### src/rtl/fir_out_requant.sv
// Output requantiser: decimate, round, shift, saturate, then buffer in a small
// FIFO with a valid/ready output. Sticky flags report saturation and drops.
module fir_out_requant #(
    parameter int unsigned DIN_W      = 54,
    parameter int unsigned DOUT_W     = 18,
    parameter int unsigned SHIFT      = 16,
    parameter int unsigned DECIM      = 4,
    parameter int unsigned FIFO_DEPTH = 4
) (
    input  logic                          clk,
    input  logic                          rst,
    input  logic                          clr,
    input  logic [DIN_W-1:0]              din,
    input  logic                          din_vld,
    output logic [DOUT_W-1:0]             dout,
    output logic                          dout_vld,
    input  logic                          dout_rdy,
    output logic [$clog2(FIFO_DEPTH):0]   level,
    output logic                          sat,
    output logic                          ovf
);

    localparam int unsigned PH_W = (DECIM > 1) ? $clog2(DECIM) : 1;
    localparam int unsigned AW   = $clog2(FIFO_DEPTH);
    localparam int unsigned EW   = DIN_W + 1;

    // Half an output LSB; shifting a one left then right yields zero for SHIFT=0.
    localparam logic [EW-1:0] RND = ({{(EW-1){1'b0}}, 1'b1} << SHIFT) >> 1;
    localparam logic signed [EW-1:0] MAX_E = {{(EW-DOUT_W+1){1'b0}}, {(DOUT_W-1){1'b1}}};
    localparam logic signed [EW-1:0] MIN_E = {{(EW-DOUT_W+1){1'b1}}, {(DOUT_W-1){1'b0}}};
    localparam logic [DOUT_W-1:0] MAX_O = {1'b0, {(DOUT_W-1){1'b1}}};
    localparam logic [DOUT_W-1:0] MIN_O = {1'b1, {(DOUT_W-1){1'b0}}};

    logic [PH_W-1:0]         ph_q, ph_d;
    logic signed [EW-1:0]    s1_q, s1_d, rnd_sum;
    logic                    s1_vld_q, s1_vld_d;
    logic [DOUT_W-1:0]       s2_q, s2_d;
    logic                    s2_vld_q, s2_vld_d;
    logic                    sat_q, sat_d, ovf_q, ovf_d;
    logic [AW-1:0]           wr_ptr_q, wr_ptr_d, rd_ptr_q, rd_ptr_d;
    logic [AW:0]             cnt_q, cnt_d;
    logic [DOUT_W-1:0]       mem_q [FIFO_DEPTH];

    logic keep, sat_hi, sat_lo, fifo_empty, fifo_full, fifo_rd, fifo_wr, fifo_drop;

    // Decimation, rounding/saturation pipeline and FIFO control next-state.
    always_comb begin
        keep       = din_vld && (ph_q == '0);
        rnd_sum    = $signed({din[DIN_W-1], din}) + $signed(RND);
        sat_hi     = s1_q > MAX_E;
        sat_lo     = s1_q < MIN_E;
        fifo_empty = (cnt_q == '0);
        fifo_full  = (cnt_q == (AW+1)'(FIFO_DEPTH));
        fifo_rd    = !clr && !fifo_empty && dout_rdy;
        // A full FIFO still accepts the write when the head leaves in the same cycle.
        fifo_wr    = !clr && s2_vld_q && (!fifo_full || fifo_rd);
        fifo_drop  = !clr && s2_vld_q && fifo_full && !fifo_rd;

        ph_d     = ph_q;
        s1_d     = s1_q;
        s1_vld_d = !clr && keep;
        s2_d     = s2_q;
        s2_vld_d = !clr && s1_vld_q;
        sat_d    = sat_q;
        ovf_d    = ovf_q;
        wr_ptr_d = wr_ptr_q;
        rd_ptr_d = rd_ptr_q;
        cnt_d    = cnt_q;

        if (din_vld) begin
            ph_d = (ph_q == PH_W'(DECIM - 1)) ? '0 : ph_q + 1'b1;
        end
        if (keep) begin
            s1_d = rnd_sum >>> SHIFT;
        end
        if (s1_vld_q) begin
            if (sat_hi) begin
                s2_d = MAX_O;
            end else if (sat_lo) begin
                s2_d = MIN_O;
            end else begin
                s2_d = s1_q[DOUT_W-1:0];
            end
            sat_d = sat_q | sat_hi | sat_lo;
        end
        if (fifo_drop) begin
            ovf_d = 1'b1;
        end
        if (fifo_wr) begin
            wr_ptr_d = wr_ptr_q + 1'b1;
        end
        if (fifo_rd) begin
            rd_ptr_d = rd_ptr_q + 1'b1;
        end
        unique case ({fifo_wr, fifo_rd})
            2'b10:   cnt_d = cnt_q + 1'b1;
            2'b01:   cnt_d = cnt_q - 1'b1;
            default: cnt_d = cnt_q;
        endcase

        // Clear wins over everything decided above.
        if (clr) begin
            ph_d     = '0;
            sat_d    = 1'b0;
            ovf_d    = 1'b0;
            wr_ptr_d = '0;
            rd_ptr_d = '0;
            cnt_d    = '0;
        end
    end

    // Control and pipeline state registers.
    always_ff @(posedge clk or posedge rst) begin
        if (rst) begin
            ph_q     <= '0;
            s1_q     <= '0;
            s1_vld_q <= 1'b0;
            s2_q     <= '0;
            s2_vld_q <= 1'b0;
            sat_q    <= 1'b0;
            ovf_q    <= 1'b0;
            wr_ptr_q <= '0;
            rd_ptr_q <= '0;
            cnt_q    <= '0;
        end else begin
            ph_q     <= ph_d;
            s1_q     <= s1_d;
            s1_vld_q <= s1_vld_d;
            s2_q     <= s2_d;
            s2_vld_q <= s2_vld_d;
            sat_q    <= sat_d;
            ovf_q    <= ovf_d;
            wr_ptr_q <= wr_ptr_d;
            rd_ptr_q <= rd_ptr_d;
            cnt_q    <= cnt_d;
        end
    end

    // FIFO storage; contents are don't-care while the occupancy says empty.
    always_ff @(posedge clk) begin
        if (fifo_wr) begin
            mem_q[wr_ptr_q] <= s2_q;
        end
    end

    // Outputs derived purely from registered FIFO state.
    always_comb begin
        dout     = '0;
        dout_vld = !fifo_empty;
        level    = cnt_q;
        sat      = sat_q;
        ovf      = ovf_q;
        if (!fifo_empty) begin
            dout = mem_q[rd_ptr_q];
        end
    end

endmodule

### config.mk
export PLATFORM = ihp-sg13g2
export DESIGN_NAME = fir_out_requant
export DESIGN_NICKNAME = d
export VERILOG_FILES = /design/src/rtl/fir_out_requant.sv
export SDC_FILE = /design/constraint.sdc
export NUM_CORES = 1
export LEC_CHECK = 0
export BUFFER_PORTS_ARGS = -buffer_cell sg13g2_buf_2
export CAP_MARGIN = 15
export CORE_MARGIN = 20
export CORE_UTILIZATION = 35
export DETAILED_ROUTE_END_ITERATION = 8
export PLACE_DENSITY_LB_ADDON = 0.05
export SKIP_CTS_REPAIR_TIMING = 1
export SLEW_MARGIN = 40
export SYNTH_ARGS = -nofsm -noshare
export SYNTH_HDL_FRONTEND = slang
export SYNTH_SLANG_ARGS = --single-unit
### constraint.sdc
create_clock -name clk -period 2.85 [get_ports clk]
set_input_delay 0 -clock clk [delete_from_list [all_inputs] [get_ports clk]]
set_output_delay 0 -clock clk [all_outputs]
set_load 0.02 [all_outputs]
Word-level counts from Yosys, hierarchy flattened
Memories as Yosys holds them, arrays and structs flattened.
Index checks and enable logic that the tools add are counted.
{ "word_totals": {"reg_bits": 70, "latchBits": 0, "ramBits": 72, "rom_bits": 0, "out_inout_bits": 24, "wordCells": 65, "mem_count": 1} }
{ "memory_table": {"columns": ["memory", "depth", "width", "read_ports", "rd_clocked_by_memory_dff", "write_ports", "line", "source"], "rows": [
  ["mem_q", 4, 18, 1, 0, 1, "42", "logic [DOUT_W-1:0] mem_q [FIFO_DEPTH];"]
]} }
{ "classes": {"add_sub_neg": 6, "multipliers": 0, "div_mod_pow": 0, "n_lt_le_gt_ge": 2, "eq_ne": 4, "shifts": 0, "n_mux": 18, "n_bitwise": 2, "n_reduce_logical": 22} }
{ "ops": {"columns": ["cell", "n"], "rows": [
  ["adder 54 x 17 -> 55 bit, second input constant", 1],
  ["two-way mux 18 bit", 3],
  ["greater-than comparator 39 x 18 -> 1 bit, second input constant", 1],
  ["< comparator 39 x 18 -> 1 bit, second input constant", 1],
  ["two-way mux 2 bit", 7],
  ["nonzero test 2 bit", 5],
  ["logical AND 1 bit", 9],
  ["adder 2 x 1 -> 2 bit, second input constant", 3],
  ["two-way mux 1 bit", 6],
  ["case mux 3 bit (2 select lines)", 1],
  ["equality test 2 bit, second input constant", 2],
  ["logical NOT 1 bit", 4],
  ["adder 3 x 1 -> 3 bit, second input constant", 1],
  ["equality test 3 bit, second input constant", 1],
  ["logical NOT 3 bit", 1],
  ["two-way mux 3 bit", 1],
  ["nonzero test 3 bit", 1],
  ["subtractor 3 x 1 -> 3 bit, second input constant", 1],
  ["equality test 2 x 1 -> 1 bit, second input constant", 1],
  ["logical NOT 2 bit", 1],
  ["bitwise OR 1 bit", 2],
  ["logical OR 1 bit", 1]
]} }

Depth between registers and ports, before layout
Gate-level depths: netlist of the first run.
{ "depth": {"ltp_word": 9, "ltp_mapped": 9, "depth_no_buf": 5} }

Least setup slack after synthesis of the first run
No wires, ideal clock.
{ "synth_timing": {"path_kind": "register to register", "start": "reg cnt_q[1], in the netlist level[1]", "end": "mem mem_q[0][10]", "setup_ps": 122, "arrival_ps": 1210, "required_ps": 2728, "slack_ps": 1518, "stages_incl_launch_ff": 10, "path_buffers": 4, "cell_sequence": "dfrbpq_1 > buf_2 > nor2_1 > and2_1 > a21o_1 > buf_2 > nor4_1 > buf_4 > buf_8 > mux2_1"} }
{ "synth_between": {"elab_chain_cells": 8, "word_cells_on_any_way": 10, "classes_between": "1 x eq/ne; 2 x mux; 7 x reduce/logical"} }
{ "synth_rtl": {"columns": ["item", "line", "source"], "rows": [
  ["start, declared", "41", "logic [AW:0] cnt_q, cnt_d;"],
  ["start signal, assigned", "135", "cnt_q <= cnt_d;"],
  ["logical NOT 3 bit", "52", "fifo_empty = (cnt_q == '0);"],
  ["logical NOT 1 bit", null, null],
  ["logical AND 1 bit (2 in series)", "54", "fifo_rd = !clr && !fifo_empty && dout_rdy;"],
  ["logical OR 1 bit *", "56", "fifo_wr = !clr && s2_vld_q && (!fifo_full || fifo_rd);"],
  ["logical AND 1 bit *", "56", null],
  ["two-way mux 1 bit *", "141", "if (fifo_wr) begin"],
  ["two-way mux 1 bit (not written as such) *", "142", "mem_q[wr_ptr_q] <= s2_q;"],
  ["end, declared", "42", null]
]} }
Every way passes the cells marked *; elsewhere a longest branch is shown, timed or not.

Worst setup path after layout of the first run
{ "layout_timing": {"start": "in din[24]", "end": "reg s1_q[32]"} }
{ "layout_between": {"elab_chain_cells": 1} }
{ "layout_rtl": {"columns": ["item", "line", "source"], "rows": [
  ["start, declared", "13", "input logic [DIN_W-1:0] din,"],
  ["adder 54 x 17 -> 55 bit", "49", "rnd_sum = $signed({din[DIN_W-1], din}) + $signed(RND);"],
  ["end signal, assigned", "116", "s1_q <= '0;"],
  ["end signal, assigned", "127", "s1_q <= s1_d;"],
  ["end, declared", "35", "logic signed [EW-1:0] s1_q, s1_d, rnd_sum;"]
]} }
Every way passes these cells.
A chain may end at the register's enable or synchronous reset.

==> out/metrics.cfg, run 1 <==
[status]
outcome = finished with violations
violations = fanout limit

[floorplanning]
dieArea_mm2 = 0.0530
die_w_um = 230
tap_cells = 0
core_mm2 = 0.0351
rows = 49
die_h_um = 230
initial_core_util = 0.361
boundaryPins = 83

[drt]
drtIter0Drc = 125
drc = 0
ant_nets = 0
via_per_inst = 5.70
routedWlPerCell_um = 25.8
wl_mm = 22.8
first_pass_iters = 4
num_vias = 5053

[global_routing]
grt_start_max_net_pins = 17
grt_use_total = 0.0584
grt_pass1_vias = 5359
antenna_found_initial = 0
overflow = 0
grt_pass1_wl_mm = 35.4

[sta]
setup_violations = 0
setup_ws_ns = 0.670
period_share = 0.765
fmax_ghz = 0.459
hold_viol_final = 0
tns_ns = 0
slew_viol_final = 0
rsz0062_at_grt = false
fin_crit_ns = 2.18
skew_ns = 0.00406
worst_pin_slew_ns = 0.406
drv_fanout = 1
maxSlewHeadroom = 0.838

[synth]
yosysUniqueCellTypes = 32
netlist.area_leader.share = 0.549
synth_top_area_cell = dfrbpq_1
syn_area_mm2 = 0.0127
synthTopCellsByArea = dfrbpq_1 (55%), mux2_1 (10%), mux4_1 (5.4%), o21ai_1 (4.4%), xor2_1 (3.2%)
synthCells = 613
ys_seq_elements = 142
ys_seq_area_frac = 0.549
yosys_warnings = 1
syn_area_per_cell_um2 = 20.7

[setup_path]
path_class = input pin to register
crit_path_max_fanout = 8
cp-end-kind = register
critPathArrivalTime_ns = 2.43
startpoint_type = input pin
cp.required_ns = 3.10

[finish]
synthToLayoutAreaGrowth_pct = 28.5
multiInputGateArea_mm2 = 0.00519
mostFrequentLayoutCells = dfrbpq_1 (142), mux2_1 (73), tiehi (72), buf_2 (67), o21ai_1 (61)
nNetsFinal = 933
layout_commonest_cell = dfrbpq_1
fill_cells = 2030
final_cells = 886
final_core_utilization = 0.463
seqCellArea_mm2 = 0.00696
num_antenna_cells = 0
drive_above_1_share = 0.135

[power_and_ir_drop]
switchingPower_uw = 1110
swShare = 0.176
p_int_uw = 5220
p_leak_uw = 1.29
p_clk_frac = 0.377
ir_drop_v = 0.00698
power.share.sequential = 0.526
pwr-share-comb = 0.096
powerDensity_mw_per_mm2 = 389

[flow_run]
cap_violations = 0

[placed_design]
dp_slack_ns = 1.10
place.gp.congestion = 0.527
portBuffers = 67
dpl.hpwl_mm = 17.2
placed_cells = 766

[clock_tree]
cts_buffer_depth = 3
insertion_delay_ns = 0.37
cts_sinks = 142
numCtsBuffers = 49
htreeDepth = 5
cts_tree = built
cts.clk_slew.worst_paths_ns = 0.03
cts-root-buf = buf_8

[hold_path]
min_path_type = input pin to register

logic make-up (layout without fill, tap and decap cells):
kind of cell / after synthesis / in the layout / share of synthesized area
XOR/XNOR: 41 / 41 / 0.0470
AO/OA/AOI/OAI: 72 / 72 / 0.0524
other: 1 / 72 / 0.000573
AND/OR/NAND/NOR: 211 / 211 / 0.152
flip-flops: 142 / 142 / 0.549
buffers and inverters: 55 / 257 / 0.0400
multiplexers: 91 / 91 / 0.159
registers in the layout, summed over array words and instances, names as in the netlist:
| signal | cells |
|---|---|
| s1_vld_q | 1 |
| mem_q | 72 |
| wr_ptr_q | 2 |
| sat | 1 |
| s1_q | 39 |
| s2_vld_q | 1 |
| level | 3 |
| rd_ptr_q | 2 |
| ph_q | 2 |
| ovf | 1 |
| s2_q | 18 |
final cells by class:
| class | count | share of cell area |
|---|---|---|
| flip-flops and latches | 142 | 0.427 |
| multi-input cells | 415 | 0.319 |
| repair buffers | 179 | 0.119 |
| clock buffers | 49 | 0.0924 |
| tie cells | 72 | 0.0321 |
| inverters | 15 | 0.00502 |
| clock inverters | 14 | 0.00468 |
cells in the mapped netlist:
master,number
a21o_1,1
a21oi_1,8
a221oi_1,1
a22oi_1,1
and2_1,7
and3_1,4
and4_1,5
buf_1,26
buf_2,4
buf_4,4
buf_8,6
dfrbpq_1,142
inv_1,15
mux2_1,73
mux4_1,18
nand2_1,53
nand2b_1,21
nand3_1,16
nand4_1,23
nor2_1,34
nor2_2,1
nor2b_1,22
nor3_1,5
nor3_2,1
nor4_1,11
nor4_2,2
o21ai_1,61
or3_1,1
or4_1,5
tiehi,1
xnor2_1,13
xor2_1,28
final timing paths:
| kind | slack (ns) | to | cells after the start | start |
|---|---|---|---|---|
| hold reg to reg | 0.28 | s1_q[8] | 2 | s1_q[8] |
| hold / removal | 0.02 | s1_q[3] | 4 | din[15] |
| setup / recovery | 0.67 | s1_q[32] | 9 | din[24] |
| setup reg to reg | 1.18 | s1_q[32] | 7 | ph_q[0] |
| max in group asynchronous | 1.70 | s2_q[17] | 6 | rst |
| min in group asynchronous | 0.35 | s1_q[14] | 3 | rst |
metrics by stage:
step           power [uW]  instance area [um^2]  hold WS, ns
3_3_place_gp         3910                 13800        0.206
3_5_place_dp         3930                 13800        0.215
2_1_floorplan        3740                 13200        0.114
4_1_cts              6340                 15300       -0.181
5_1_grt              6580                 16300       0.0408
6_report             6340                 16300       0.0240
critical path, cell delays in order:
cell           delay, ns
dlygate4sd3_1       0.34
buf_2               0.10
nand3_1             0.20
nor4_2              0.40
nand4_1             0.36
or4_1               0.24
dlygate4sd3_1       0.38
nand3_1             0.04
dlygate4sd3_1       0.36
power groups by stage:
| stage | logic, uW | registers, uW | clock network (uW) |
|---|---|---|---|
| 2_1_floorplan | 445 | 3290 | 0 |
| 3_3_place_gp | 558 | 3360 | 0 |
| 3_5_place_dp | 561 | 3370 | 0 |
| 4_1_cts | 566 | 3350 | 2430 |
| 5_1_grt | 678 | 3380 | 2530 |
| 6_report | 610 | 3330 | 2390 |
layer usage:
layer | vias up | GRT usage | routed length, um
Metal1 | 2767 | - | -
Metal2 | 2241 | 0.137 | 12300
Metal3 | 45 | 0.100 | 10300
Metal4 | 0 | 0 | 247
Metal5 | - | 0 | 0
Power figures use the tool's default switching activity.
==> run 2: changes to the inputs <==
--- a/config.mk
+++ b/config.mk
@@ -5,6 +5,7 @@
 export SDC_FILE = /design/constraint.sdc
 export NUM_CORES = 1
 export LEC_CHECK = 0
+export ABC_AREA = 1
 export BUFFER_PORTS_ARGS = -buffer_cell sg13g2_buf_2
 export CAP_MARGIN = 15
 export CORE_MARGIN = 20
==> constraint.sdc (replaced) <==
create_clock -name clk -period 1.9 [get_ports clk]
set_input_delay 0 -clock clk [delete_from_list [all_inputs] [get_ports clk]]
set_output_delay 0 -clock clk [all_outputs]
set_load 0.02 [all_outputs]
==> out/metrics.cfg, run 2 <==
[status]
outcome = finished with violations
violations = fanout limit

[clock_tree]
insertion_delay_ns = 0.37  ; about the same
numCtsBuffers = 49  ; unchanged
cts_tree = built
htreeDepth = 5  ; unchanged
cts-root-buf = buf_8
cts_sinks = 142  ; unchanged
cts.clk_slew.worst_paths_ns = 0.03  ; about the same
cts_buffer_depth = 3  ; unchanged

[setup_path]
crit_path_max_fanout = 6  ; -2
r2r_end = level[2]
cp.required_ns = 2.16  ; -0.94 ns
cp-end-kind = register
reg2reg_depth = 13  ; +6
reg2reg_slack_ns = 0.32  ; -0.86 ns
critPathArrivalTime_ns = 2.02  ; -0.41 ns
startpoint_type = input pin
worstSetupStartpoint = din[26]
reg2reg_from = level[0]
path_class = input pin to register
cp-endpoint = s1_q[37]

[finish]
drive_above_1_share = 0.119  ; -0.0167
mostFrequentLayoutCells = dfrbpq_1 (142), o21ai_1 (137), nand2_1 (136), inv_1 (110), buf_1 (91)
regMostFlops = mem_q
num_antenna_cells = 0  ; unchanged
final_core_utilization = 0.467  ; +0.00357
nNetsFinal = 1167  ; +25%
multiInputGateArea_mm2 = 0.00473  ; -8.9%
largest_reg_flops = 72  ; unchanged
largestRegisters = mem_q (72), s1_q (39), s2_q (18)
fill_cells = 2106  ; +3.7%
synthToLayoutAreaGrowth_pct = 30.1
layout_commonest_cell = dfrbpq_1
seqCellArea_mm2 = 0.00696  ; unchanged

[floorplanning]
core_mm2 = 0.0351  ; unchanged
rows = 49  ; unchanged
tap_cells = 0  ; unchanged
dieArea_mm2 = 0.0528  ; -0.39%
boundaryPins = 83  ; unchanged
initial_core_util = 0.359  ; -0.00170
die_w_um = 230  ; -0.20%
die_h_um = 230  ; -0.20%

[drt]
wl_metal2_mm = 13.2  ; +7.7%
num_vias = 6052  ; +20%
ant_nets = 0  ; unchanged
first_pass_iters = 4  ; unchanged
wl_metal3_mm = 11.8  ; +15%
drtIter0Drc = 224  ; +79%
wl_metal4_um = 256  ; +3.6%
via_per_inst = 5.40  ; -5.3%
drc = 0  ; unchanged
wl_mm = 25.3  ; +11%
routedWlPerCell_um = 22.6  ; -12%

[sta]
slew_viol_final = 0  ; unchanged
tns_ns = 0  ; unchanged
skew_ns = 0.00583  ; +0.00177 ns
drv_fanout = 1  ; unchanged
setup_violations = 0  ; unchanged
hold_viol_final = 0  ; unchanged
fmax_ghz = 0.567
maxSlewHeadroom = 0.860  ; +0.0219
worst_pin_slew_ns = 0.351  ; -0.0550 ns
period_share = 0.928
fin_crit_ns = 1.76

[synth]
yosysUniqueCellTypes = 26  ; -19%
ys_seq_area_frac = 0.552  ; +0.00261
yosys_warnings = 1  ; unchanged
syn_area_mm2 = 0.0126  ; -0.47%
ys_seq_elements = 142  ; unchanged
synthTopCellsByArea = dfrbpq_1 (55%), o21ai_1 (9.9%), nand2_1 (7.8%), a21oi_1 (4.6%), inv_1 (4.1%)
yosysMostFrequentCell = dfrbpq_1
synthCells = 822  ; +34%
syn_area_per_cell_um2 = 15.3  ; -26%
synthFlopType = dfrbpq_1
synth_common_cells = dfrbpq_1 (142), o21ai_1 (137), nand2_1 (136)
netlist.area_leader.share = 0.552  ; +0.00261
synth_top_area_cell = dfrbpq_1

[placed_design]
place.gp.congestion = 0.525  ; -0.28%
portBuffers = 67  ; unchanged
dpl.hpwl_mm = 19.1  ; +11%

[global_routing]
grt_pass1_wl_mm = 40.0  ; +13%
antenna_found_initial = 0  ; unchanged
overflow = 0  ; unchanged
grt_start_max_net_pins = 17  ; unchanged
grt_pass1_vias = 6474  ; +21%
grt_use_total = 0.0651  ; +0.00668

[hold_path]
min_path_type = input pin to register

[power_and_ir_drop]
ir_drop_v = 0.0110  ; +57%
powerDensity_mw_per_mm2 = 597  ; +53%
p_leak_uw = 1.27  ; -1.6%

[flow_run]
cap_violations = 0  ; unchanged

## run 2: worst min-delay path by stage
| stage | from | to | slack (ns) | cells past startpoint |
|---|---|---|---|---|
| after global routing | din[17] | s1_q[3] | 0.02 | 7 |
| final | din[15] | s1_q[1] | 0.007 | 6 |
| after floorplan | din[53] | s1_q[38] | 0.11 | 2 |
| after detailed placement | din[53] | s1_q[38] | 0.20 | 3 |
| after global placement | din_vld | ph_q[0] | 0.19 | 3 |
| after CTS | din[44] | s1_q[28] | -0.19 | 3 |
## run 2: layout make-up
cell class / count / share of cell area
Tie cell: 72 / 0.0319
Clock inverter: 14 / 0.00465
Multi-Input combinational cell: 536 / 0.288
Timing Repair Buffer: 209 / 0.126
Sequential cell: 142 / 0.424
Inverter: 98 / 0.0328
Clock buffer: 49 / 0.0917
## run 2: per-stage QoR
stage	setup slack [ns]	std cells	total power [uW]	area [um^2]	hold slack, ns
finish	0.137	1120	9790	16400	0.00729
CTS	0.166	1070	9820	15600	-0.192
detailed placement	-0.232	1007	6180	14000	0.202
floorplan	0.0290	893	5630	13100	0.112
global route	-0.00269	1120	10200	16400	0.0191
global placement	-0.144	1007	6160	14000	0.194
## run 2: worst max-delay path, stage by stage
cell           delay, ns
dlygate4sd3_1       0.35
buf_2               0.10
nand2_1             0.06
nor2b_1             0.10
nand4_1             0.13
buf_2               0.12
nor3_2              0.08
nand4_1             0.18
nor3_2              0.12
nand4_1             0.12
buf_2               0.11
nor3_2              0.18
buf_1               0.12
nand4_1             0.11
nand2_2             0.06
nand2_2             0.05
nand2_2             0.03
## run 2: power by group
part	total (uW)	switching, uW	internal (uW)
logic	1450	898	554
clock network	3610	1090	2520
registers	4730	143	4590
total	9790	2130	7660
## run 2: cell families (layout without fill, tap and decap cells)
family	count (synthesis)	in the layout	synth area share
buf+inv	143	370	0.0723
simple gates	315	315	0.208
xor+xnor	18	18	0.0207
flops	142	142	0.552
other cells	1	72	0.000576
compound gates	203	203	0.147
## run 2: routing by layer
layer,vias up,track usage,part of all wire
Metal4,0,0,0.010
Metal3,50,0.115,0.47
Metal1,3309,-,-
Metal2,2693,0.149,0.52
Metal5,-,0,0
==> run 3: changes to the inputs <==
--- a/config.mk
+++ b/config.mk
@@ -12,6 +12,7 @@
 export CORE_UTILIZATION = 35
 export DETAILED_ROUTE_END_ITERATION = 8
 export PLACE_DENSITY_LB_ADDON = 0.05
+export SETUP_SLACK_MARGIN = 0.05
 export SKIP_CTS_REPAIR_TIMING = 1
 export SLEW_MARGIN = 40
 export SYNTH_ARGS = -nofsm -noshare
==> constraint.sdc (replaced) <==
create_clock -name clk -period 1.9 [get_ports clk]
set_input_delay 0.38 -clock clk [delete_from_list [all_inputs] [get_ports clk]]
set_output_delay 0.38 -clock clk [all_outputs]
set_load 0.02 [all_outputs]
==> out/metrics.cfg, run 3 (synthesis gave the netlist of run 2 again) <==
[drt]
wl_metal3_mm = 11.8  ; -0.20%
wl_metal4_um = 224  ; -13%
first_pass_iters = 4  ; unchanged
ant_nets = 0  ; unchanged
wl_metal2_mm = 12.4  ; -6.1%
drtIter0Drc = 169  ; -25%
wl_mm = 24.4  ; -3.4%
drc = 0  ; unchanged
routedWlPerCell_um = 22.2  ; -1.7%
via_per_inst = 5.37  ; -0.54%
num_vias = 5917  ; -2.2%
topRoutingLayerUsed = Metal4

[setup_path]
path_depth = 19  ; +2
worst_path_dominant_cell_family = simple AND/OR/NAND/NOR gates
path_cells = buf_2 -> inv_2 -> nor3_2 -> nand4_1 -> buf_2 -> nor3_2 -> nand4_1 -> buf_4 -> nor3_2 -> nand4_1 -> buf_2 -> nor3_2 -> nand4_1 -> nor3_2 -> buf_2 -> nand3_1 -> buf_1 -> nand3_1 -> o21ai_1
crit_path_max_fanout = 4  ; -2
reg2reg_depth = 12  ; -1
path_class = input pin to register
critPathArrivalTime_ns = 2.34  ; +0.32 ns
startpoint_type = input pin
crit_buf_inv = 7  ; +2
slowest_stage = nand4_1
critPathMaxStageDelay_ns = 0.19  ; -0.16 ns
cp-end-kind = register
crit_top_cell = nor3_2
cp.required_ns = 2.15  ; about the same

[floorplanning]
initial_core_util = 0.359  ; unchanged
boundaryPins = 83  ; unchanged
core_mm2 = 0.0351  ; unchanged
rows = 49  ; unchanged
die_h_um = 230  ; unchanged
tap_cells = 0  ; unchanged
die_w_um = 230  ; unchanged
dieArea_mm2 = 0.0528  ; unchanged

[finish]
nNetsFinal = 1148  ; -1.6%
multiInputGateArea_mm2 = 0.00477  ; +0.77%
largestRegisters = mem_q (72), s1_q (39), s2_q (18)
num_antenna_cells = 0  ; unchanged
final_cell_area_mm2 = 0.0160  ; -2.5%
seqCellArea_mm2 = 0.00696  ; about the same
layout_commonest_cell = dfrbpq_1
drive_above_1_share = 0.142  ; +0.0229
regMostFlops = mem_q
fill_cells = 2152  ; +2.2%
synthToLayoutAreaGrowth_pct = 26.8
mostFrequentLayoutCells = dfrbpq_1 (141), o21ai_1 (137), nand2_1 (133), buf_1 (109), inv_1 (107)
largest_reg_flops = 72  ; unchanged

[global_routing]
overflow = 0  ; unchanged
grt_use_total = 0.0632  ; -0.00190
grt_pass1_vias = 6398  ; -1.2%
grt_pass1_wl_mm = 38.8  ; -3.2%
antenna_found_initial = 0  ; unchanged
grt_start_max_net_pins = 17  ; unchanged

[clock_tree]
cts.clk_slew.worst_paths_ns = 0.02  ; about the same
htreeDepth = 5  ; unchanged
insertion_delay_ns = 0.37  ; about the same
cts_tree = built
numCtsBuffers = 49  ; unchanged
cts_buffer_depth = 3  ; unchanged
cts-root-buf = buf_8
cts_sinks = 142  ; unchanged

[power_and_ir_drop]
powerDensity_mw_per_mm2 = 611  ; +2.3%
p_leak_uw = 1.28  ; +1.0%
ir_drop_v = 0.0121  ; +11%

[placed_design]
portBuffers = 67  ; unchanged
place.gp.congestion = 0.521  ; -0.88%
placed_cell_area_mm2 = 0.0142  ; +1.5%
dpl.hpwl_mm = 18.9  ; -0.96%

[sta]
setup_ws_ns = -0.193  ; -0.330 ns
fin_crit_ns = 2.09  ; +0.330 ns
drv_fanout = 1  ; unchanged
slew_viol_final = 0  ; unchanged
rsz0062_at_grt = true
worst_pin_slew_ns = 0.415  ; +0.0640 ns
skew_ns = 0.00568  ; -0.000149 ns
tns_ns = -0.969  ; -0.969 ns
hold_viol_final = 0  ; unchanged
maxSlewHeadroom = 0.835  ; -0.0255
holdWs_ns = 0.193  ; +0.185 ns
fmax_ghz = 0.478  ; -16%
period_share = 1.10  ; +0.174
setup_violations = 8  ; +8

[hold_path]
whs_path_depth = 2  ; -4
min_path_type = input pin to register

[status]
outcome = finished with violations
violations = fanout limit, setup timing

[flow_run]
cap_violations = 0  ; unchanged

==> run 3: cell count changes in the layout (fill, tap and decap cells not counted), sizes merged <==
cell	change
dlygate4sd3	-47
buf	+28
==> run 3: final timing paths <==
check                      slack (ns)   startpoint          end
max in group asynchronous        1.04          rst     s1_q[22]
hold / removal                   0.19          clr  rd_ptr_q[1]
setup / recovery                -0.19      din[17]     s1_q[34]
hold reg to reg                  0.28  rd_ptr_q[1]  rd_ptr_q[1]
min in group asynchronous        0.34          rst     level[0]
setup reg to reg                 0.41     level[0]     level[2]
==> run 3: per-layer routing <==
layer | GRT usage | vias up
Metal5 | 0 | -
Metal4 | 0 | 0
Metal3 | 0.113 | 34
Metal2 | 0.143 | 2615
Metal1 | - | 3268
==> run 3: through the flow <==
step                power (uW)  cells   util  worst slack (ns)
finish                    9770   1101  0.455            -0.193
detailed placement        6200   1030  0.405            -0.563
floorplan                 5630    893      -            -0.351
global placement          6180   1030  0.405            -0.516
CTS                       9820   1093  0.450            -0.182
global route             10200   1101  0.455            -0.307
==> run 3: report_power, final <==
| part | internal, uW | switching [uW] |
|---|---|---|
| logic | 549 | 900 |
| registers | 4590 | 146 |
| clock network | 2510 | 1060 |
| total | 7650 | 2110 |
==> run 3: cell type report <==
cell class,instances,share of cell area
tie cells,72,0.0327
multi-input cells,536,0.298
clock buffers,49,0.0941
repair buffers,190,0.101
flip-flops and latches,142,0.435
inverters,98,0.0342
clock inverters,14,0.00477
